**config.mk**
```make
export PLATFORM = asap7
export DESIGN_NAME = dmem_arbiter_flat
export DESIGN_NICKNAME = d
export VERILOG_FILES = /design/src/rtl/dmem_arbiter_if.sv /design/src/rtl/dmem_arbiter.sv /design/src/flat_wrapper.sv
export SDC_FILE = /design/constraint.sdc
export NUM_CORES = 1
export LEC_CHECK = 0
export ABC_CLOCK_PERIOD_IN_PS = 370
export CAP_MARGIN = 10
export CELL_PAD_IN_SITES_DETAIL_PLACEMENT = 0
export CELL_PAD_IN_SITES_GLOBAL_PLACEMENT = 1
export CORE_UTILIZATION = 50
export CORNER = BC
export CTS_CLUSTER_SIZE = 12
export DETAILED_ROUTE_END_ITERATION = 10
export DONT_BUFFER_PORTS = 1
export MAX_ROUTING_LAYER = M5
export PLACE_DENSITY = 0.95
export REMOVE_ABC_BUFFERS = 1
export SLEW_MARGIN = 20
export SYNTH_ARGS = -nofsm -noshare
export SYNTH_HDL_FRONTEND = slang
export SYNTH_SLANG_ARGS = --single-unit
```
**constraint.sdc**
```tcl
# times in ps, capacitances in fF
create_clock -name clk -period 370 [get_ports clk]
set_clock_uncertainty 15 [all_clocks]
set_input_delay 37 -clock clk [delete_from_list [all_inputs] [get_ports clk]]
set_output_delay 37 -clock clk [all_outputs]
set_load 10 [all_outputs]
```
**src/rtl/dmem_arbiter_if.sv**
```systemverilog
// Bus bundle between the data-cache arbiter, its three requesters and the cache port.
// slave = arbiter side, master = requester/cache side.
interface dmem_arbiter_if #(
    parameter int ADDR_W = 4,
    parameter int DATA_W = 8
);
    logic              ld_req_in;
    logic [ADDR_W-1:0] ld_addr_in;
    logic [DATA_W-1:0] ld_data_in;
    logic              ld_gnt_out;

    logic              core_req_in;
    logic              core_we_in;
    logic [ADDR_W-1:0] core_addr_in;
    logic [DATA_W-1:0] core_data_in;
    logic              core_gnt_out;

    logic              rb_req_in;
    logic [ADDR_W-1:0] rb_addr_in;
    logic              rb_gnt_out;

    logic [DATA_W-1:0] rdata_out;
    logic              core_rvalid_out;
    logic              rb_rvalid_out;

    logic [ADDR_W-1:0] mem_addr_out;
    logic [DATA_W-1:0] mem_data_out;
    logic              mem_wen_out;
    logic [DATA_W-1:0] mem_data_in;
    logic              busy_out;

    modport slave (
        input  ld_req_in, ld_addr_in, ld_data_in,
        input  core_req_in, core_we_in, core_addr_in, core_data_in,
        input  rb_req_in, rb_addr_in,
        input  mem_data_in,
        output ld_gnt_out, core_gnt_out, rb_gnt_out,
        output rdata_out, core_rvalid_out, rb_rvalid_out,
        output mem_addr_out, mem_data_out, mem_wen_out, busy_out
    );

    modport master (
        output ld_req_in, ld_addr_in, ld_data_in,
        output core_req_in, core_we_in, core_addr_in, core_data_in,
        output rb_req_in, rb_addr_in,
        output mem_data_in,
        input  ld_gnt_out, core_gnt_out, rb_gnt_out,
        input  rdata_out, core_rvalid_out, rb_rvalid_out,
        input  mem_addr_out, mem_data_out, mem_wen_out, busy_out
    );
endinterface

```
**src/rtl/dmem_arbiter.sv**
```systemverilog
// Three-way arbiter (loader > core > readback) for the single-port data cache.
// Optional macro DMEM_ARB_STARVE_EN promotes a starved readback requester.
//
// state     | meaning
// ----------+----------------------------------------------
// OWN_NONE  | IDLE: no access this cycle
// OWN_LD    | GRANT: loader write drives the cache port
// OWN_CORE  | GRANT: core read or write drives the cache port
// OWN_RB    | GRANT: readback read drives the cache port
module dmem_arbiter #(
    parameter int ADDR_W     = 4,
    parameter int DATA_W     = 8,
    parameter int STARVE_LIM = 4
) (
    input  logic           clk,
    input  logic           rst,
    dmem_arbiter_if.slave  bus
);
    typedef enum logic [1:0] {
        OWN_NONE = 2'd0,
        OWN_LD   = 2'd1,
        OWN_CORE = 2'd2,
        OWN_RB   = 2'd3
    } owner_e;

    owner_e            owner_q, owner_d;
    logic              ld_elig, core_elig, rb_elig, rb_promote;
    logic              active, read_cap;
    logic              ld_gnt, core_gnt, rb_gnt, mem_wen;
    logic [ADDR_W-1:0] mem_addr, addr_hold_q, addr_hold_d;
    logic [DATA_W-1:0] mem_data, data_hold_q, data_hold_d;
    logic [DATA_W-1:0] rdata_q, rdata_d;
    logic              core_rvalid_q, core_rvalid_d, rb_rvalid_q, rb_rvalid_d;

    // A requester sits out the arbitration during its own grant cycle.
    assign ld_elig   = bus.ld_req_in   && (owner_q != OWN_LD);
    assign core_elig = bus.core_req_in && (owner_q != OWN_CORE);
    assign rb_elig   = bus.rb_req_in   && (owner_q != OWN_RB);

`ifdef DMEM_ARB_STARVE_EN
    localparam logic [3:0] STARVE_LIM_C = 4'(STARVE_LIM);
    logic [3:0] rb_wait_q, rb_wait_d;

    assign rb_promote = rb_elig && (rb_wait_q >= STARVE_LIM_C);

    always_comb begin
        rb_wait_d = rb_wait_q;
        if (!bus.rb_req_in || (owner_d == OWN_RB)) begin
            rb_wait_d = '0;
        end else if (rb_elig && (rb_wait_q != 4'hF)) begin
            rb_wait_d = rb_wait_q + 4'd1;
        end
    end

    always_ff @(posedge clk) begin
        if (rst) begin
            rb_wait_q <= '0;
        end else begin
            rb_wait_q <= rb_wait_d;
        end
    end
`else
    assign rb_promote = 1'b0;
`endif

    always_ff @(posedge clk) begin
        if (rst) begin
            owner_q <= OWN_NONE;
        end else begin
            owner_q <= owner_d;
        end
    end

    always_comb begin
        owner_d = OWN_NONE;
        if (rb_promote) begin
            owner_d = OWN_RB;
        end else if (ld_elig) begin
            owner_d = OWN_LD;
        end else if (core_elig) begin
            owner_d = OWN_CORE;
        end else if (rb_elig) begin
            owner_d = OWN_RB;
        end
    end

    // Reset in a grant cycle kills the access so nothing is committed.
    always_comb begin
        active   = (owner_q != OWN_NONE) && !rst;
        ld_gnt   = active && (owner_q == OWN_LD);
        core_gnt = active && (owner_q == OWN_CORE);
        rb_gnt   = active && (owner_q == OWN_RB);
        mem_addr = addr_hold_q;
        mem_data = data_hold_q;
        mem_wen  = 1'b0;
        read_cap = 1'b0;
        if (active) begin
            case (owner_q)
                OWN_LD: begin
                    mem_addr = bus.ld_addr_in;
                    mem_data = bus.ld_data_in;
                    mem_wen  = 1'b1;
                end
                OWN_CORE: begin
                    mem_addr = bus.core_addr_in;
                    mem_data = bus.core_data_in;
                    mem_wen  = bus.core_we_in;
                    read_cap = !bus.core_we_in;
                end
                OWN_RB: begin
                    mem_addr = bus.rb_addr_in;
                    read_cap = 1'b1;
                end
                default: ;
            endcase
        end
    end

    always_comb begin
        addr_hold_d   = mem_addr;
        data_hold_d   = mem_data;
        rdata_d       = read_cap ? bus.mem_data_in : rdata_q;
        core_rvalid_d = core_gnt && !bus.core_we_in;
        rb_rvalid_d   = rb_gnt;
    end

    always_ff @(posedge clk) begin
        if (rst) begin
            addr_hold_q   <= '0;
            data_hold_q   <= '0;
            rdata_q       <= '0;
            core_rvalid_q <= 1'b0;
            rb_rvalid_q   <= 1'b0;
        end else begin
            addr_hold_q   <= addr_hold_d;
            data_hold_q   <= data_hold_d;
            rdata_q       <= rdata_d;
            core_rvalid_q <= core_rvalid_d;
            rb_rvalid_q   <= rb_rvalid_d;
        end
    end

    assign bus.ld_gnt_out      = ld_gnt;
    assign bus.core_gnt_out    = core_gnt;
    assign bus.rb_gnt_out      = rb_gnt;
    assign bus.busy_out        = active;
    assign bus.mem_addr_out    = mem_addr;
    assign bus.mem_data_out    = mem_data;
    assign bus.mem_wen_out     = mem_wen;
    assign bus.rdata_out       = rdata_q;
    assign bus.core_rvalid_out = core_rvalid_q;
    assign bus.rb_rvalid_out   = rb_rvalid_q;
endmodule

```
**src/flat_wrapper.sv**
```systemverilog
// flat-port wrapper written by rule: the top's interface ports become plain ports
module dmem_arbiter_flat 
#(
    parameter int ADDR_W     = 4,
    parameter int DATA_W     = 8,
    parameter int STARVE_LIM = 4
)
  (clk, rst, bus_ld_req_in, bus_ld_addr_in, bus_ld_data_in, bus_core_req_in, bus_core_we_in, bus_core_addr_in, bus_core_data_in, bus_rb_req_in, bus_rb_addr_in, bus_mem_data_in, bus_ld_gnt_out, bus_core_gnt_out, bus_rb_gnt_out, bus_rdata_out, bus_core_rvalid_out, bus_rb_rvalid_out, bus_mem_addr_out, bus_mem_data_out, bus_mem_wen_out, bus_busy_out);
  dmem_arbiter_if #(.ADDR_W(ADDR_W), .DATA_W(DATA_W)) bus_i ();
  input  logic clk;
  input  logic rst;
  input wire logic [$bits(bus_i.ld_req_in)-1:0] bus_ld_req_in;
  input wire logic [$bits(bus_i.ld_addr_in)-1:0] bus_ld_addr_in;
  input wire logic [$bits(bus_i.ld_data_in)-1:0] bus_ld_data_in;
  input wire logic [$bits(bus_i.core_req_in)-1:0] bus_core_req_in;
  input wire logic [$bits(bus_i.core_we_in)-1:0] bus_core_we_in;
  input wire logic [$bits(bus_i.core_addr_in)-1:0] bus_core_addr_in;
  input wire logic [$bits(bus_i.core_data_in)-1:0] bus_core_data_in;
  input wire logic [$bits(bus_i.rb_req_in)-1:0] bus_rb_req_in;
  input wire logic [$bits(bus_i.rb_addr_in)-1:0] bus_rb_addr_in;
  input wire logic [$bits(bus_i.mem_data_in)-1:0] bus_mem_data_in;
  output wire logic [$bits(bus_i.ld_gnt_out)-1:0] bus_ld_gnt_out;
  output wire logic [$bits(bus_i.core_gnt_out)-1:0] bus_core_gnt_out;
  output wire logic [$bits(bus_i.rb_gnt_out)-1:0] bus_rb_gnt_out;
  output wire logic [$bits(bus_i.rdata_out)-1:0] bus_rdata_out;
  output wire logic [$bits(bus_i.core_rvalid_out)-1:0] bus_core_rvalid_out;
  output wire logic [$bits(bus_i.rb_rvalid_out)-1:0] bus_rb_rvalid_out;
  output wire logic [$bits(bus_i.mem_addr_out)-1:0] bus_mem_addr_out;
  output wire logic [$bits(bus_i.mem_data_out)-1:0] bus_mem_data_out;
  output wire logic [$bits(bus_i.mem_wen_out)-1:0] bus_mem_wen_out;
  output wire logic [$bits(bus_i.busy_out)-1:0] bus_busy_out;
  assign bus_i.ld_req_in = bus_ld_req_in;
  assign bus_i.ld_addr_in = bus_ld_addr_in;
  assign bus_i.ld_data_in = bus_ld_data_in;
  assign bus_i.core_req_in = bus_core_req_in;
  assign bus_i.core_we_in = bus_core_we_in;
  assign bus_i.core_addr_in = bus_core_addr_in;
  assign bus_i.core_data_in = bus_core_data_in;
  assign bus_i.rb_req_in = bus_rb_req_in;
  assign bus_i.rb_addr_in = bus_rb_addr_in;
  assign bus_i.mem_data_in = bus_mem_data_in;
  assign bus_ld_gnt_out = bus_i.ld_gnt_out;
  assign bus_core_gnt_out = bus_i.core_gnt_out;
  assign bus_rb_gnt_out = bus_i.rb_gnt_out;
  assign bus_rdata_out = bus_i.rdata_out;
  assign bus_core_rvalid_out = bus_i.core_rvalid_out;
  assign bus_rb_rvalid_out = bus_i.rb_rvalid_out;
  assign bus_mem_addr_out = bus_i.mem_addr_out;
  assign bus_mem_data_out = bus_i.mem_data_out;
  assign bus_mem_wen_out = bus_i.mem_wen_out;
  assign bus_busy_out = bus_i.busy_out;
  dmem_arbiter #(.ADDR_W(ADDR_W), .DATA_W(DATA_W), .STARVE_LIM(STARVE_LIM)) u_core (.clk(clk), .rst(rst), .bus(bus_i));
endmodule
```
**asap7_excerpts/config.mk**
```make
# Some lines of asap7/config.mk
# The design's config.mk overrides what is set with ?=.
export DONT_USE_CELLS          = *x1p*_ASAP7* *xp*_ASAP7*
export DONT_USE_CELLS          += SDF* ICG*
export PLACE_DENSITY ?= 0.60
export MIN_ROUTING_LAYER       ?= M2
export MIN_CLK_ROUTING_LAYER   ?= M4
export MAX_ROUTING_LAYER       ?= M7
```
**asap7_excerpts/tech.lef**
```lef
# Some lines of asap7/lef/asap7_tech_1x_201209.lef
LAYER M1
  TYPE ROUTING ;
  DIRECTION VERTICAL ;
  PITCH 0.036 ;
  WIDTH 0.018 ;
END M1
LAYER M2
  TYPE ROUTING ;
  DIRECTION HORIZONTAL ;
  WIDTH 0.018 ;
  PITCH 0.045 0.036 ;
END M2
LAYER M3
  TYPE ROUTING ;
  DIRECTION VERTICAL ;
  PITCH 0.036 ;
  WIDTH 0.018 ;
END M3
LAYER M4
  TYPE ROUTING ;
  DIRECTION HORIZONTAL ;
  PITCH 0.048 ;
  WIDTH 0.024 ;
END M4
LAYER M5
  TYPE ROUTING ;
  DIRECTION VERTICAL ;
  PITCH 0.048 ;
  WIDTH 0.024 ;
END M5
LAYER M6
  TYPE ROUTING ;
  DIRECTION HORIZONTAL ;
  PITCH 0.064 ;
  WIDTH 0.032 ;
END M6
LAYER M7
  TYPE ROUTING ;
  DIRECTION VERTICAL ;
  PITCH 0.064 ;
  WIDTH 0.032 ;
  TYPE ROUTING ;
  DIRECTION VERTICAL ;
END M7
# Some lines of asap7/lef/asap7sc7p5t_28_R_1x_220121a.lef
SITE asap7sc7p5t
  CLASS CORE ;
  SIZE 0.054 BY 0.270 ;
END asap7sc7p5t
```
**asap7_excerpts/setRC.tcl**
```tcl
# Some lines of asap7/setRC.tcl
# Resistance in kohm and capacitance in fF, per um of wire. Final timing uses extracted values instead.
set_layer_rc -layer M2 -resistance 4.62311E-02 -capacitance 1.84542E-01
set_layer_rc -layer M3 -resistance 3.63251E-02 -capacitance 1.53955E-01
set_layer_rc -layer M4 -resistance 2.03083E-02 -capacitance 1.89434E-01
set_layer_rc -layer M5 -resistance 1.93005E-02 -capacitance 1.71593E-01
set_layer_rc -layer M6 -resistance 1.18619E-02 -capacitance 1.76146E-01
set_layer_rc -layer M7 -resistance 1.25311E-02 -capacitance 1.47030E-01
set_wire_rc -signal -resistance 3.23151E-02 -capacitance 1.73323E-01
set_wire_rc -clock -resistance 5.13971E-02 -capacitance 1.44549E-01
```
**asap7_excerpts/cells.lib**
```liberty
/* Parts of the Liberty data used for synthesis and timing (excerpt, values as in the source).
   Cells: for some kinds of gate, the type with the most instances after synthesis of the first run.
   It also covers part of the worst setup path after layout of the first run. Some of that path's
   arcs have their delay table, with only the index points near the path's slews and loads. Of an
   arc's conditions, only those that set its delay on the path are kept. All files have the units
   and conditions of the first. Everything else is left out. */
/* asap7/lib/NLDM/asap7sc7p5t_AO_RVT_FF_nldm_211120.lib.gz */
library (asap7sc7p5t_AO_RVT_FF_nldm_211120) {
  delay_model : table_lookup;
  capacitive_load_unit (1,ff);
  leakage_power_unit : "1pW";
  time_unit : "1ps";
  voltage_unit : "1V";
  nom_temperature : 0;
  nom_voltage : 0.77;
  operating_conditions (PVT_0P77V_0C) {
    process : 1;
    temperature : 0;
    voltage : 0.77;
  }
  lu_table_template (delay_template_7x7_x1) {
    variable_1 : input_net_transition;
    variable_2 : total_output_net_capacitance;
  }
  cell (AO32x1_ASAP7_75t_R) {
    area : 0.11664;
    pin (Y) {
      direction : output;
      function : "(A1 * A2 * A3) + (B1 * B2)";
      timing () {
        related_pin : "B1";
        timing_sense : positive_unate;
        timing_type : combinational;
        when : "(A1 * A2 * !A3 * B2)";
        cell_fall (delay_template_7x7_x1) {
          index_1 ("20, 40");
          index_2 ("0.72, 1.44");
          values ( \
            "24.8288, 27.2882", \
            "30.4874, 32.9445" \
          );
        }
      }
    }
    pin (A1) {
      direction : input;
      capacitance : 0.555933;
      rise_capacitance : 0.551033;
      fall_capacitance : 0.555933;
    }
    pin (A2) {
      direction : input;
      capacitance : 0.469737;
      rise_capacitance : 0.469737;
      fall_capacitance : 0.466388;
    }
    pin (A3) {
      direction : input;
      capacitance : 0.517448;
      rise_capacitance : 0.517448;
      fall_capacitance : 0.513832;
    }
    pin (B1) {
      direction : input;
      capacitance : 0.485909;
      rise_capacitance : 0.485159;
      fall_capacitance : 0.485909;
    }
    pin (B2) {
      direction : input;
      capacitance : 0.443089;
      rise_capacitance : 0.443089;
      fall_capacitance : 0.437955;
    }
  }
  cell (AOI211x1_ASAP7_75t_R) {
    area : 0.17496;
    pin (Y) {
      direction : output;
      function : "(!A1 * !B * !C) + (!A2 * !B * !C)";
      timing () {
        related_pin : "C";
        timing_sense : negative_unate;
        timing_type : combinational;
        when : "(!A1 * A2 * !B)";
        cell_rise (delay_template_7x7_x1) {
          index_1 ("10, 20");
          index_2 ("5.76, 11.52, 23.04");
          values ( \
            "29.3184, 51.086, 94.5033", \
            "32.1531, 53.9814, 97.3036" \
          );
        }
      }
    }
    pin (A1) {
      direction : input;
      capacitance : 0.91577;
      rise_capacitance : 0.9071;
      fall_capacitance : 0.91577;
    }
    pin (A2) {
      direction : input;
      capacitance : 0.997;
      rise_capacitance : 0.981187;
      fall_capacitance : 0.997;
    }
    pin (B) {
      direction : input;
      capacitance : 0.975073;
      rise_capacitance : 0.958762;
      fall_capacitance : 0.975073;
    }
    pin (C) {
      direction : input;
      capacitance : 1.05968;
      rise_capacitance : 1.05968;
      fall_capacitance : 1.05803;
    }
  }
}
/* asap7/lib/NLDM/asap7sc7p5t_INVBUF_RVT_FF_nldm_220122.lib.gz */
library (asap7sc7p5t_INVBUF_RVT_FF_nldm_211120) {
  lu_table_template (delay_template_7x7_x1) {
    variable_1 : input_net_transition;
    variable_2 : total_output_net_capacitance;
  }
  cell (BUFx3_ASAP7_75t_R) {
    area : 0.08748;
    pin (Y) {
      direction : output;
      function : "A";
      timing () {
        related_pin : "A";
        timing_sense : positive_unate;
        timing_type : combinational;
        cell_rise (delay_template_7x7_x1) {
          index_1 ("10, 20, 40");
          index_2 ("11.52, 23.04");
          values ( \
            "22.9715, 33.2555", \
            "25.6585, 35.9459", \
            "29.4169, 39.6587" \
          );
        }
      }
    }
    pin (A) {
      direction : input;
      capacitance : 0.693513;
      rise_capacitance : 0.693366;
      fall_capacitance : 0.693513;
    }
  }
  cell (INVx1_ASAP7_75t_R) {
    area : 0.04374;
    leakage_power () {
      value : 32.6162;
    }
    pin (Y) {
      direction : output;
      function : "!A";
    }
    pin (A) {
      direction : input;
      capacitance : 0.683716;
      rise_capacitance : 0.683678;
      fall_capacitance : 0.683716;
    }
  }
}
/* asap7/lib/NLDM/asap7sc7p5t_OA_RVT_FF_nldm_211120.lib.gz */
library (asap7sc7p5t_OA_RVT_FF_nldm_211120) {
  cell (OAI21x1_ASAP7_75t_R) {
    area : 0.11664;
    leakage_power () {
      value : 91.5746;
    }
    pin (Y) {
      direction : output;
      function : "(!A1 * !A2) + (!B)";
    }
    pin (A1) {
      direction : input;
      capacitance : 1.23921;
      rise_capacitance : 1.23921;
      fall_capacitance : 1.22492;
    }
    pin (A2) {
      direction : input;
      capacitance : 1.07892;
      rise_capacitance : 1.07761;
      fall_capacitance : 1.07892;
    }
    pin (B) {
      direction : input;
      capacitance : 1.37889;
      rise_capacitance : 1.37827;
      fall_capacitance : 1.37889;
    }
  }
}
/* asap7/lib/NLDM/asap7sc7p5t_SIMPLE_RVT_FF_nldm_211120.lib.gz */
library (asap7sc7p5t_SIMPLE_RVT_FF_nldm_250407) {
  lu_table_template (delay_template_7x7) {
    variable_1 : input_net_transition;
    variable_2 : total_output_net_capacitance;
  }
  cell (AND2x2_ASAP7_75t_R) {
    area : 0.08748;
    cell_leakage_power : 91.3895;
    leakage_power () {
      value : 91.3895;
    }
    pin (Y) {
      direction : output;
      function : "(A * B)";
    }
    pin (A) {
      direction : input;
      capacitance : 0.565527;
      rise_capacitance : 0.565527;
      fall_capacitance : 0.554236;
    }
    pin (B) {
      direction : input;
      capacitance : 0.577011;
      rise_capacitance : 0.576139;
      fall_capacitance : 0.577011;
    }
  }
  cell (NOR2x1_ASAP7_75t_R) {
    area : 0.08748;
    pin (Y) {
      direction : output;
      function : "(!A * !B)";
      timing () {
        related_pin : "B";
        timing_sense : negative_unate;
        timing_type : combinational;
        cell_fall (delay_template_7x7) {
          index_1 ("40, 80, 160");
          index_2 ("2.88, 5.76, 11.52");
          values ( \
            "20.0074, 28.5541, 42.3803", \
            "25.8586, 37.1815, 54.4579", \
            "33.5791, 48.4299, 71.3225" \
          );
        }
      }
    }
    pin (A) {
      direction : input;
      capacitance : 1.08944;
      rise_capacitance : 1.05275;
      fall_capacitance : 1.08944;
    }
    pin (B) {
      direction : input;
      capacitance : 1.10419;
      rise_capacitance : 1.10419;
      fall_capacitance : 1.10223;
    }
  }
}
/* asap7/lib/NLDM/asap7sc7p5t_SEQ_RVT_FF_nldm_220123.lib */
library (asap7sc7p5t_SEQ_RVT_FF_nldm_220123) {
  lu_table_template (delay_template_7x7) {
    variable_1 : input_net_transition;
    variable_2 : total_output_net_capacitance;
  }
  cell (DFFHQNx1_ASAP7_75t_R) {
    area : 0.2916;
    leakage_power () {
      value : 150.698;
    }
    pin (QN) {
      direction : output;
      function : "IQN";
      timing () {
        related_pin : "CLK";
        timing_sense : non_unate;
        timing_type : rising_edge;
        cell_rise (delay_template_7x7) {
          index_1 ("10, 20, 40, 80");
          index_2 ("0.72, 1.44, 2.88, 5.76");
          values ( \
            "35.3278, 38.6193, 44.0722, 53.2093", \
            "37.8917, 41.225, 46.6707, 55.7888", \
            "41.5975, 44.9369, 50.3807, 59.4977", \
            "46.4214, 49.7606, 55.2055, 64.3239" \
          );
        }
      }
    }
    pin (CLK) {
      direction : input;
      capacitance : 0.52201;
      rise_capacitance : 0.517449;
      fall_capacitance : 0.52201;
    }
    pin (D) {
      direction : input;
      capacitance : 0.62135;
      rise_capacitance : 0.62135;
      fall_capacitance : 0.619256;
    }
    ff (IQN,IQNN) {
      clocked_on : "CLK";
      next_state : "!D";
    }
  }
}
```
Yosys cells after proc, flatten, opt, wreduce, memory -nomap -nowiden
Cells that the tools add are included.

storage, ports and cells
  flip-flop bits (word level) = 24
  bits in latches = 0
  RAM bits = 0
  ROM bits = 0
  input port bits = 42
  output and inout port bits = 27
  memories kept = 0

cells by class
  add/subtract/negate cells = 0
  multipliers = 0
  div/mod/pow operators = 0
  $lt $le $gt $ge = 0
  equal/unequal tests = 6
  shifts and indexed selects = 0
  muxes and demuxes = 11
  bitwise operators = 0
  reductions and logical operators = 12

operators with widths
  operator              number
  $pmux W8 S2           1
  $pmux W4 S3           1
  $logic_and A1 B1 Y1   8
  $mux W8               1
  $eq A2 B2 Y1 const B  2
  $mux W2               2
  $mux W4               1
  $ne A2 B2 Y1 const B  2
  $pmux W1 S2           2
  $mux W1               3
  $eq A2 B1 Y1 const B  1
  $logic_not A1 Y1      2
  $ne A2 B1 Y1 const B  1
  $reduce_bool A2 Y1    1
  $reduce_or A2 Y1      1

Depth between registers and ports, before layout
Gate-level depths: netlist of the first run.

  depth in word-level cells = 5
  mapped depth = 6
  mapped depth without buffers = 4

Worst setup path before layout of the first run
Ideal clock, no wire load.

  path kind = register to output
  start = reg u_core.owner_q[1]
  end = out bus_mem_data_out[3]
  data arrival time = 167.4 ps
  required time = 318.0 ps
  setup slack = 150.6 ps
  stages on the path, launching flop included = 7
  cells stage by stage = DFFHQNx1 > BUFx6f > NOR2x2 > BUFx3 > AO22x1 > AND2x2 > AOI211x1

on the way
  longest elaborated chain between the ends = 3
  elaborated cells on any way between the ends = 6

ends and longest elaborated chain
  element                                             RTL line                                text
  start, declared                                     dmem_arbiter.sv:26                      owner_e owner_q, owner_d;
  start signal, assigned                              dmem_arbiter.sv:70                      owner_q <= owner_d;
  $eq A2 B2 Y1, or another cell as far along          dmem_arbiter.sv:98                      case (owner_q)
  $pmux W8 S2 or $logic_and A1 B1 Y1 (tied branches)  dmem_arbiter.sv:98, dmem_arbiter.sv:89
  $mux W8 (*)                                         dmem_arbiter.sv:97                      if (active) begin
  end, declared                                       flat_wrapper.sv:29                      output wire logic [$bits(bus_i.mem_data_out)-1:0] bus_mem_data_out;

Every way passes the cells marked *; elsewhere a longest branch is shown, timed or not.

Worst setup path in the final report of the first run
  start = reg u_core.owner_q[1]
  end = out bus_mem_data_out[2]

The elaborated chain is that of the path after synthesis.

The excerpt's cells in the synthesized netlist of the first run
instances and area
  cell type         number  area of all instances (um^2)
  INVx1             32      1.400
  DFFHQNx1          24      6.998
  AND2x2            24      2.100
  OAI21x1           16      1.866
  AOI211x1          7       1.225
  AO32x1            7       0.816
  BUFx3             3       0.262
  NOR2x1            2       0.175
  other types (17)  79      8.427
  total             194     23.270

Cell delays on the worst setup path of the routed design of the first run
Loads are pin plus wire capacitance. Wire resistance can move a delay away from a plain table lookup.

launch
  path kind = register to output
  clock arrival at the launching flip-flop = 36.9 ps

arc by arc
  cell type  arc        transitions   wire delay to the input (ps)  input transition (ps)  output load (fF)  arc delay (ps)
  DFFHQNx1   CLK -> QN  rise -> rise  0.0                           32.7                   2.82              48.7
  BUFx3      A -> Y     rise -> rise  0.1                           25.8                   19.53             31.7
  NOR2x1     B -> Y     rise -> fall  5.3                           48.0                   5.69              29.5
  AO32x1     B1 -> Y    fall -> fall  1.2                           39.1                   1.32              32.2
  AOI211x1   C -> Y     fall -> rise  0.2                           11.9                   10.20             46.0

end of the path
  data arrival time = 233.1 ps
  required time = 318.0 ps
  setup slack = 84.9 ps

==> impl_metrics.env, run 1 <==
export IMPL_vias=1937
export IMPL_timing_setup_tns_ps=0
export IMPL_die_h_um=8.821
export IMPL_num_rows=24
export IMPL_netSwitchingFraction=0.4216
export IMPL_worstSkewPairLatency_ps=37
export IMPL_grt_use_total=0.1133
export IMPL_crit_buf_inv=1
export IMPL_setup_viol=0
export IMPL_nets=266
export IMPL_area_growth_pct=14.41
export IMPL_clock_sinks=24
export IMPL_drc=0
export IMPL_path_class="register to primary output"
export IMPL_comb_power_share=0.440
export IMPL_drv_slew=0
export IMPL_seqPwrFrac=0.408
export IMPL_diodes=0
export IMPL_rsz0062_at_grt="no"
export IMPL_design_die_area_um2=77.81
export IMPL_ys_ff_latch=24
export IMPL_clock_fmax_ghz=3.508
export IMPL_status="completed"
export IMPL_grt_pass1_wl_um=881
export IMPL_final_area_um2=26.62
export IMPL_gp_congestion=0.6136
export IMPL_syn_cell_area_um2=23.27
export IMPL_yosysTopAreaCell="DFFHQNx1"
export IMPL_drive_above_1_share=0.4529
export IMPL_yosysSeqAreaShare=0.3008
export IMPL_crit_path_start_kind="register"
export IMPL_wl_per_cell_um=2.011
export IMPL_syn_inst=194
export IMPL_avgSynthCellArea_um2=0.1199
export IMPL_p_sw_w=0.0001238
export IMPL_clkTransAtPathRegs_ps=33
export IMPL_hold_ws_ps=1.305
export IMPL_r2r_cells=6
export IMPL_cts_tree="done"
export IMPL_cts_root_buf="BUFx2"
export IMPL_power_w=0.0002935
export IMPL_synth_area_leaders="DFFHQNx1 30%, AND2x2 9.0%, OAI21x1 8.0%"
export IMPL_grt_overflow=0
export IMPL_hold_depth=2
export IMPL_timing_slew_headroom=0.6456
export IMPL_pwr_share_clk=0.152
export IMPL_drt_initial_drc_count=47
export IMPL_required_ps=318
export IMPL_reg2reg_slack_ps=164
export IMPL_tightest_slew_ps=113.4
export IMPL_cellLeakagePower_nw=15.20
export IMPL_portBuffers=0
export IMPL_synth_top_area_share=0.3008
export IMPL_slowest_stage="DFFHQNx1"
export IMPL_worstPathArrival_ps=233
export IMPL_die_w_um=8.821
export IMPL_path_cells="BUFx3, NOR2x1, AO32x1, AOI211x1"
export IMPL_ios=69
export IMPL_irDropWorstVdd_mv=2.365
export IMPL_p_per_area_nw_per_um2=11020
export IMPL_fillers=226
export IMPL_finalCritPeriodShare=0.7705
export IMPL_critPathMaxStageDelay_ps=49
export IMPL_wirelength_um=545
export IMPL_cts_buffers=3
export IMPL_intPower_w=0.0001698
export IMPL_path_max_fanout=25
export IMPL_min_path_type="input pin to register"
export IMPL_core_area_um2=43.74
export IMPL_worstSetupEndpointType="primary output"
export IMPL_cts_setup_buffers=0
export IMPL_max_cap_violations=0
export IMPL_cts_max_level=1
export IMPL_avgViaCountPerCell=7.148
export IMPL_dpl_hpwl_um=382.4
export IMPL_antenna_left=0
export IMPL_grt_max_degree=30
export IMPL_grt_pass1_vias=1944
export IMPL_cts_buffer_depth=2
export IMPL_final_core_utilization=0.6087
export IMPL_hold_viol=0
export IMPL_first_pass_iters=4
export IMPL_start_util=0.5320
export IMPL_crit_cells=4
export IMPL_yosysUniqueCellTypes=25
export IMPL_critPathTopFamily="compound AO/OA/AOI/OAI gates"
export IMPL_synth_warning_count=1
export IMPL_placed_area_um2=23.71
export IMPL_period_needed_ps=285.1
-- registers in the layout (all words and copies together), names as in the netlist --
name and count:
u_core.bus.core_rvalid_out 1, u_core.bus.rdata_out 8, u_core.data_hold_q 8, u_core.addr_hold_q 4
u_core.bus.rb_rvalid_out 1, u_core.owner_q 2
-- through the flow --
| stage | instances | setup WS, ps |
|---|---|---|
| final | 271 | 84.92 |
| after CTS | 269 | 90.71 |
| after global placement | 231 | 138.2 |
| after floorplan | 181 | 99.08 |
| after global routing | 271 | 78.09 |
| after detailed placement | 231 | 136.1 |
-- cell usage after synthesis, drive strengths merged --
cell    number
INV         35
AND2        24
DFFHQN      24
OA21        16
OAI21       16
BUF         13
AO21         9
AO22         8
AO32         7
AOI211       7
OA33         7
AND3         5
NAND2        4
OA211        4
OR3          4
AO221        3
NOR2         3
OR2          3
AOI221       2
-- per-layer routing --
layer | wire (um) | share of wire | GRT usage
M5 | 38 | 0.070 | 0.03341
M3 | 267 | 0.49 | 0.1832
M6 | 0 | 0 | -
M7 | 0 | 0 | -
M2 | 178 | 0.33 | 0.1727
M4 | 60 | 0.11 | 0.03246
-- power by group through the flow --
stage               Combinational (W)  Sequential (W)   Clock, W
floorplan                    0.000105        0.000127          0
detailed placement           0.000117        0.000123          0
CTS                          0.000128        0.000120  0.0000447
finish                       0.000129        0.000120  0.0000446
global route                 0.000133        0.000120  0.0000480
global placement             0.000115        0.000123          0
-- path summary, 6_finish.rpt --
| check | from | endpoint |
|---|---|---|
| max reg2reg | u_core.owner_q[0] | u_core.data_hold_q[3] |
| max | u_core.owner_q[1] | bus_mem_data_out[2] |
| min reg2reg | u_core.owner_q[0] | u_core.bus.core_rvalid_out |
| min | bus_ld_data_in[7] | u_core.data_hold_q[7] |
-- final cells by class --
cell class	count	area, um2	area share
Multi-Input combinational cell	122	13.54	0.5088
Sequential cell	24	6.998	0.2629
Timing Repair Buffer	38	2.799	0.1051
Inverter	35	1.589	0.05969
Tap cell	48	1.400	0.05257
Clock buffer	3	0.2187	0.008215
Clock inverter	1	0.07290	0.002738
-- cell families (layout without fill, tap and decap cells) --
group                  count (synthesis)  after routing  synth area share
buffers and inverters                 48             77            0.1172
DFF                                   24             24            0.3008
and+or+nand+nor                       43             43            0.1642
AOI/OAI and AO/OA                     79             79            0.4179
-- layout by cell type (no fill, tap or decap), drive strengths merged, types with 4 or more instances in the layout --
cell and count:
INV 36, NAND2 4, AO32 7, AND2 24, OAI21 16, AOI211 7
OA33 7, AO21 9, BUF 41, AO22 8, DFFHQN 24, AND3 5
OR3 4, OA211 4, OA21 16
-- timing repair --
item / in CTS / in global routing
gates resized for setup: 0 / 0
hold endpoints to repair: 17 / 2
hold buffers: 34 / 2
endpoints found under the setup margin: 0 / 0
Note: power is estimated with default switching activity, not from simulation.
==> run 2: changes to the inputs <==
ABC_AREA = 1   (was unset)
ABC_CLOCK_PERIOD_IN_PS = 290   (was 370)
CORE_UTILIZATION = 46   (was 50)
PLACE_DENSITY = 0.9   (was 0.95)
clock period = 290 ps   (was 370 ps; I/O delays follow)
==> impl_metrics.env, run 2 <==
export IMPL_cts_root_buf="BUFx2"
export IMPL_diodes=0
export IMPL_wirelength_um=441
export IMPL_wl_per_cell_um=1.404
export IMPL_timing_slew_headroom=0.7196
export IMPL_yosysUniqueCellTypes=18
export IMPL_multi_input_area_um2=11.96
export IMPL_cellLeakagePower_nw=16.65
export IMPL_grt_use_total=0.09385
export IMPL_grt_max_degree=19
export IMPL_drv_slew=0
export IMPL_grt_overflow=0
export IMPL_start_util=0.4812
export IMPL_stdcell_count=314
export IMPL_path_max_fanout=11
export IMPL_area_growth_pct=23.52
export IMPL_placed_area_um2=23.28
export IMPL_ys_async_sr_fraction=0
export IMPL_drt_initial_drc_count=28
export IMPL_required_ps=246
export IMPL_hold_ws_ps=1.861
export IMPL_clock_fmax_ghz=3.619
export IMPL_setup_viol=0
export IMPL_period_needed_ps=276.3
export IMPL_portBuffers=0
export IMPL_first_pass_iters=3
export IMPL_yosysTopAreaCell="DFFHQNx1"
export IMPL_syn_inst=203
export IMPL_rsz0062_at_grt="no"
export IMPL_tightest_slew_ps=89.72
export IMPL_antenna_left=0
export IMPL_irDropWorstVdd_mv=2.019
export IMPL_yosysSeqAreaShare=0.3093
export IMPL_gp_congestion=0.5623
export IMPL_hold_viol=0
export IMPL_syn_cell_area_um2=22.63
export IMPL_dpl_hpwl_um=309.9
export IMPL_crit_path_start_kind="register"
export IMPL_clock_sinks=24
export IMPL_vias=1711
export IMPL_synth_top_area_share=0.3093
export IMPL_ios=69
export IMPL_worstPathArrival_ps=232
export IMPL_design_die_area_um2=81.23
export IMPL_cts_tree="done"
export IMPL_die_w_um=9.013
export IMPL_cts_buffers=3
export IMPL_worstSkewPairLatency_ps=36
export IMPL_synth_commonest_cells="46 x INVx1, 33 x NAND2x1, 33 x NOR2x1"
export IMPL_ys_flop_type="DFFHQNx1"
export IMPL_layout_common_cells="63 x BUFx2, 46 x INVx1, 33 x NAND2x1, 33 x NOR2x1, 24 x DFFHQNx1"
export IMPL_final_area_um2=27.95
export IMPL_p_per_area_nw_per_um2=11120
export IMPL_nets=307
export IMPL_die_h_um=9.013
export IMPL_cts_max_level=1
export IMPL_avgViaCountPerCell=5.449
export IMPL_synth_warning_count=1
export IMPL_synth_most_common_cell="INVx1"
export IMPL_synth_area_leaders="DFFHQNx1 31%, NAND2x1 13%, NOR2x1 13%"
export IMPL_grt_pass1_vias=1795
export IMPL_fillers=270
export IMPL_max_cap_violations=0
export IMPL_grt_pass1_wl_um=737
export IMPL_min_path_type="input pin to register"
export IMPL_clkTransAtPathRegs_ps=32
export IMPL_layout_commonest_cell="BUFx2"
export IMPL_path_class="register to primary output"
export IMPL_core_area_um2=47.02
export IMPL_dp_cells=250
export IMPL_num_rows=25
export IMPL_finalCritPeriodShare=0.9528
export IMPL_worstSetupEndpointType="primary output"
export IMPL_cts_buffer_depth=2
export IMPL_ys_ff_latch=24
export IMPL_status="completed"
export IMPL_drive_above_1_share=0.3182
export IMPL_power_w=0.0003108
export IMPL_regArea_um2=6.998
export IMPL_drc=0
export IMPL_avgSynthCellArea_um2=0.1115
==> run 2: changes by cell type in the layout (fill, tap and decap cells not counted), moves of 7 or more <==
cell and delta:
INVx1 +14, AO21x1 -7, AO32x1 -7, BUFx2 +24, AND2x2 -18, AOI21x1 +20, NOR2x1 +31, AOI211x1 -7
OA21x2 -14, NAND2x1 +29, OA33x2 -7, AO22x1 -7
==> run 2: critical path: stages (launching register included) <==
cell and delay [ps]:
DFFHQNx1 79, NOR2x2 26, NAND2x2 31, NOR2x1 14, NOR2x1 14, NAND2x1 28
==> run 2: power breakdown <==
group,total [W],switching [W],internal (W)
clock,0.0000562,0.0000400,0.0000162
combinational,0.000115,0.0000785,0.0000360
sequential,0.000140,0.00000587,0.000134
total,0.000311,0.000124,0.000187
==> run 2: worst paths after layout <==
path / start / to / slack (ps) / cells after the start
hold / removal: bus_rb_addr_in[2] / u_core.addr_hold_q[2] / 2 / 5
setup reg to reg: u_core.owner_q[1] / u_core.bus.rdata_out[1] / 72 / 6
hold reg to reg: u_core.data_hold_q[5] / u_core.data_hold_q[5] / 31 / 3
setup / recovery: u_core.owner_q[1] / bus_mem_addr_out[0] / 14 / 5
==> run 2: cell type report <==
type                       count  area share
timing repair buffer          65      0.1784
sequential                    24      0.2504
multi-input combinational    121      0.4278
clock inverter                 1    0.002608
clock buffer                   3    0.007825
inverter                      50     0.08086
tap                           50     0.05216
==> run 2: repair_timing <==
item,in CTS,in global routing
setup buffers,0,0
hold buffers,60,0
hold endpoints to repair,24,0
gates resized for setup,0,0
==> run 2: stage by stage <==
| stage | util | setup TNS (ps) | setup WS (ps) |
|---|---|---|---|
| 4_1_cts | 0.5944 | 0 | 12.42 |
| 6_report | 0.5944 | 0 | 13.67 |
| 5_1_grt | 0.5944 | 0 | 3.796 |
| 3_3_place_gp | 0.4952 | 0 | 60.12 |
| 3_5_place_dp | 0.4952 | 0 | 57.25 |
| 2_1_floorplan | - | -10.10 | -5.052 |
==> run 2: layer usage <==
layer / vias up / track usage / wire length, um
M1: 718 / - / -
M2: 839 / 0.1383 / 149
M3: 108 / 0.1493 / 204
M4: 46 / 0.02708 / 47
M5: 0 / 0.03708 / 39
M6: 0 / - / 0
M7: - / - / 0
==> run 2: cells by family after synthesis <==
family / share of synthesized area
simple gates: 0.3054
compound gates: 0.2229
flops: 0.3093
buf+inv: 0.1624
==> run 3: changes to the inputs <==
CORE_ASPECT_RATIO = 1.2   (was unset)
==> impl_metrics.env, run 3 (synthesis gave the netlist of run 2 again) <==
export IMPL_slowest_stage="DFFHQNx1"
export IMPL_grt_max_degree=18
export IMPL_cts_tree="done"
export IMPL_r2r_cells=6
export IMPL_dpl_hpwl_um=321.6
export IMPL_period_needed_ps=270.2
export IMPL_drc=0
export IMPL_required_ps=246
export IMPL_portBuffers=0
export IMPL_min_path_type="input pin to register"
export IMPL_path_max_fanout=10
export IMPL_path_common_cell="AOI21x1"
export IMPL_path_cells="AOI21x1, BUFx6f, AOI21x1, INVx1, NAND2x1"
export IMPL_final_area_um2=27.83
export IMPL_cts_setup_buffers=0
export IMPL_die_h_um=9.682
export IMPL_antenna_left=0
export IMPL_critPathMaxStageDelay_ps=66
export IMPL_worstSkewPairLatency_ps=36
export IMPL_grt_pass1_wl_um=750
export IMPL_timing_setup_tns_ps=0
export IMPL_avgViaCountPerCell=5.293
export IMPL_drv_slew=0
export IMPL_num_rows=28
export IMPL_grt_use_total=0.09601
export IMPL_p_per_area_nw_per_um2=11190
export IMPL_finalCritPeriodShare=0.9316
export IMPL_die_w_um=8.402
export IMPL_tightest_slew_ps=91.01
export IMPL_timing_slew_headroom=0.7156
export IMPL_cts_max_level=1
export IMPL_diodes=0
export IMPL_ios=69
export IMPL_reg2reg_slack_ps=84
export IMPL_clkTransAtPathRegs_ps=31
export IMPL_status="completed"
export IMPL_drive_above_1_share=0.3142
export IMPL_reg2reg_from="u_core.owner_q[0]"
export IMPL_placed_area_um2=23.26
export IMPL_critPathLaunch="u_core.owner_q[0]"
export IMPL_path_class="register to primary output"
export IMPL_design_die_area_um2=81.35
export IMPL_irDropWorstVdd_mv=2.260
export IMPL_worstSetupEndpointType="primary output"
export IMPL_cts_buffers=3
export IMPL_layout_commonest_cell="BUFx2"
export IMPL_drt_initial_drc_count=22
export IMPL_clock_sinks=24
export IMPL_vias=1678
export IMPL_setup_viol=0
export IMPL_timing_rr_end="u_core.bus.rdata_out[5]"
export IMPL_nets=304
export IMPL_rsz0062_at_grt="no"
export IMPL_max_cap_violations=0
export IMPL_cts_buffer_depth=2
export IMPL_first_pass_iters=3
export IMPL_grt_pass1_vias=1819
export IMPL_worstPathArrival_ps=226
export IMPL_wirelength_um=445
export IMPL_crit_path_end="bus_mem_data_out[6]"
export IMPL_cts_root_buf="BUFx2"
export IMPL_gp_congestion=0.5541
export IMPL_clock_fmax_ghz=3.702
export IMPL_layout_common_cells="61 x BUFx2, 46 x INVx1, 33 x NAND2x1, 33 x NOR2x1, 23 x DFFHQNx1"
export IMPL_crit_path_start_kind="register"
export IMPL_hold_depth=5
export IMPL_area_growth_pct=23.00
export IMPL_cellLeakagePower_nw=16.42
export IMPL_wl_per_cell_um=1.404
export IMPL_hold_ws_ps=2.186
export IMPL_hold_viol=0
export IMPL_core_area_um2=48.17
export IMPL_start_util=0.4697
export IMPL_grt_overflow=0
==> run 3: where the power goes <==
group          leakage [nW]  internal (W)  switching (W)
logic                  12.2     0.0000326      0.0000778
registers              3.96      0.000134     0.00000579
clock network         0.217     0.0000225      0.0000385
==> run 3: timing repair <==
action / in CTS / in global routing
hold buffers: 58 / 0
endpoints found under the hold margin: 24 / 0
setup endpoints to repair: 0 / 2
gates resized for setup: 0 / 1
==> run 3: how the worst min path moves through the flow <==
| stage | start | to | slack [ps] |
|---|---|---|---|
| final | bus_rb_addr_in[2] | u_core.addr_hold_q[2] | 2 |
| after global routing | bus_rb_addr_in[2] | u_core.addr_hold_q[2] | 2 |
| after CTS | bus_rb_addr_in[2] | u_core.addr_hold_q[2] | 1 |
| after detailed placement | rst | u_core.data_hold_q[4] | 11 |
| after global placement | bus_core_we_in | u_core.bus.core_rvalid_out | 11 |
| after floorplan | rst | u_core.addr_hold_q[0] | 9 |
==> run 3: layout make-up <==
class	instances	area, um2
Clock buffer	4	0.3353
Fill cell	290	20.34
Inverter	50	2.260
Multi-Input combinational cell	121	11.96
Sequential cell	24	7.013
Tap cell	56	1.633
Timing Repair Buffer	62	4.636
==> run 3: critical path: cells and delay by family (launching register included) <==
family                 cells  cell delay, ps
AND/OR/NAND/NOR            1              36
AO/OA/AOI/OAI              2              43
buffers and inverters      2              40
flip-flops                 1              66
==> run 3: layer usage <==
metal / wire length, um / track usage / vias to the layer above / part of all wire
M4: 41 / 0.02815 / 43 / 0.092
M6: 0 / - / 0 / 0
M3: 211 / 0.1544 / 105 / 0.47
M1: - / - / 712 / -
M5: 43 / 0.03773 / 0 / 0.097
M7: 0 / - / - / 0
M2: 148 / 0.1393 / 818 / 0.33
==> run 3: through the flow <==
stage	util	setup slack, ps	power [W]	std cells
6_report	0.5778	19.84	0.0003115	317
5_1_grt	0.5778	9.216	0.0003213	317
2_1_floorplan	-	-5.052	0.0002280	195
4_1_cts	0.5775	9.420	0.0003130	317
3_5_place_dp	0.4827	54.00	0.0002349	255
3_3_place_gp	0.4827	56.31	0.0002346	255
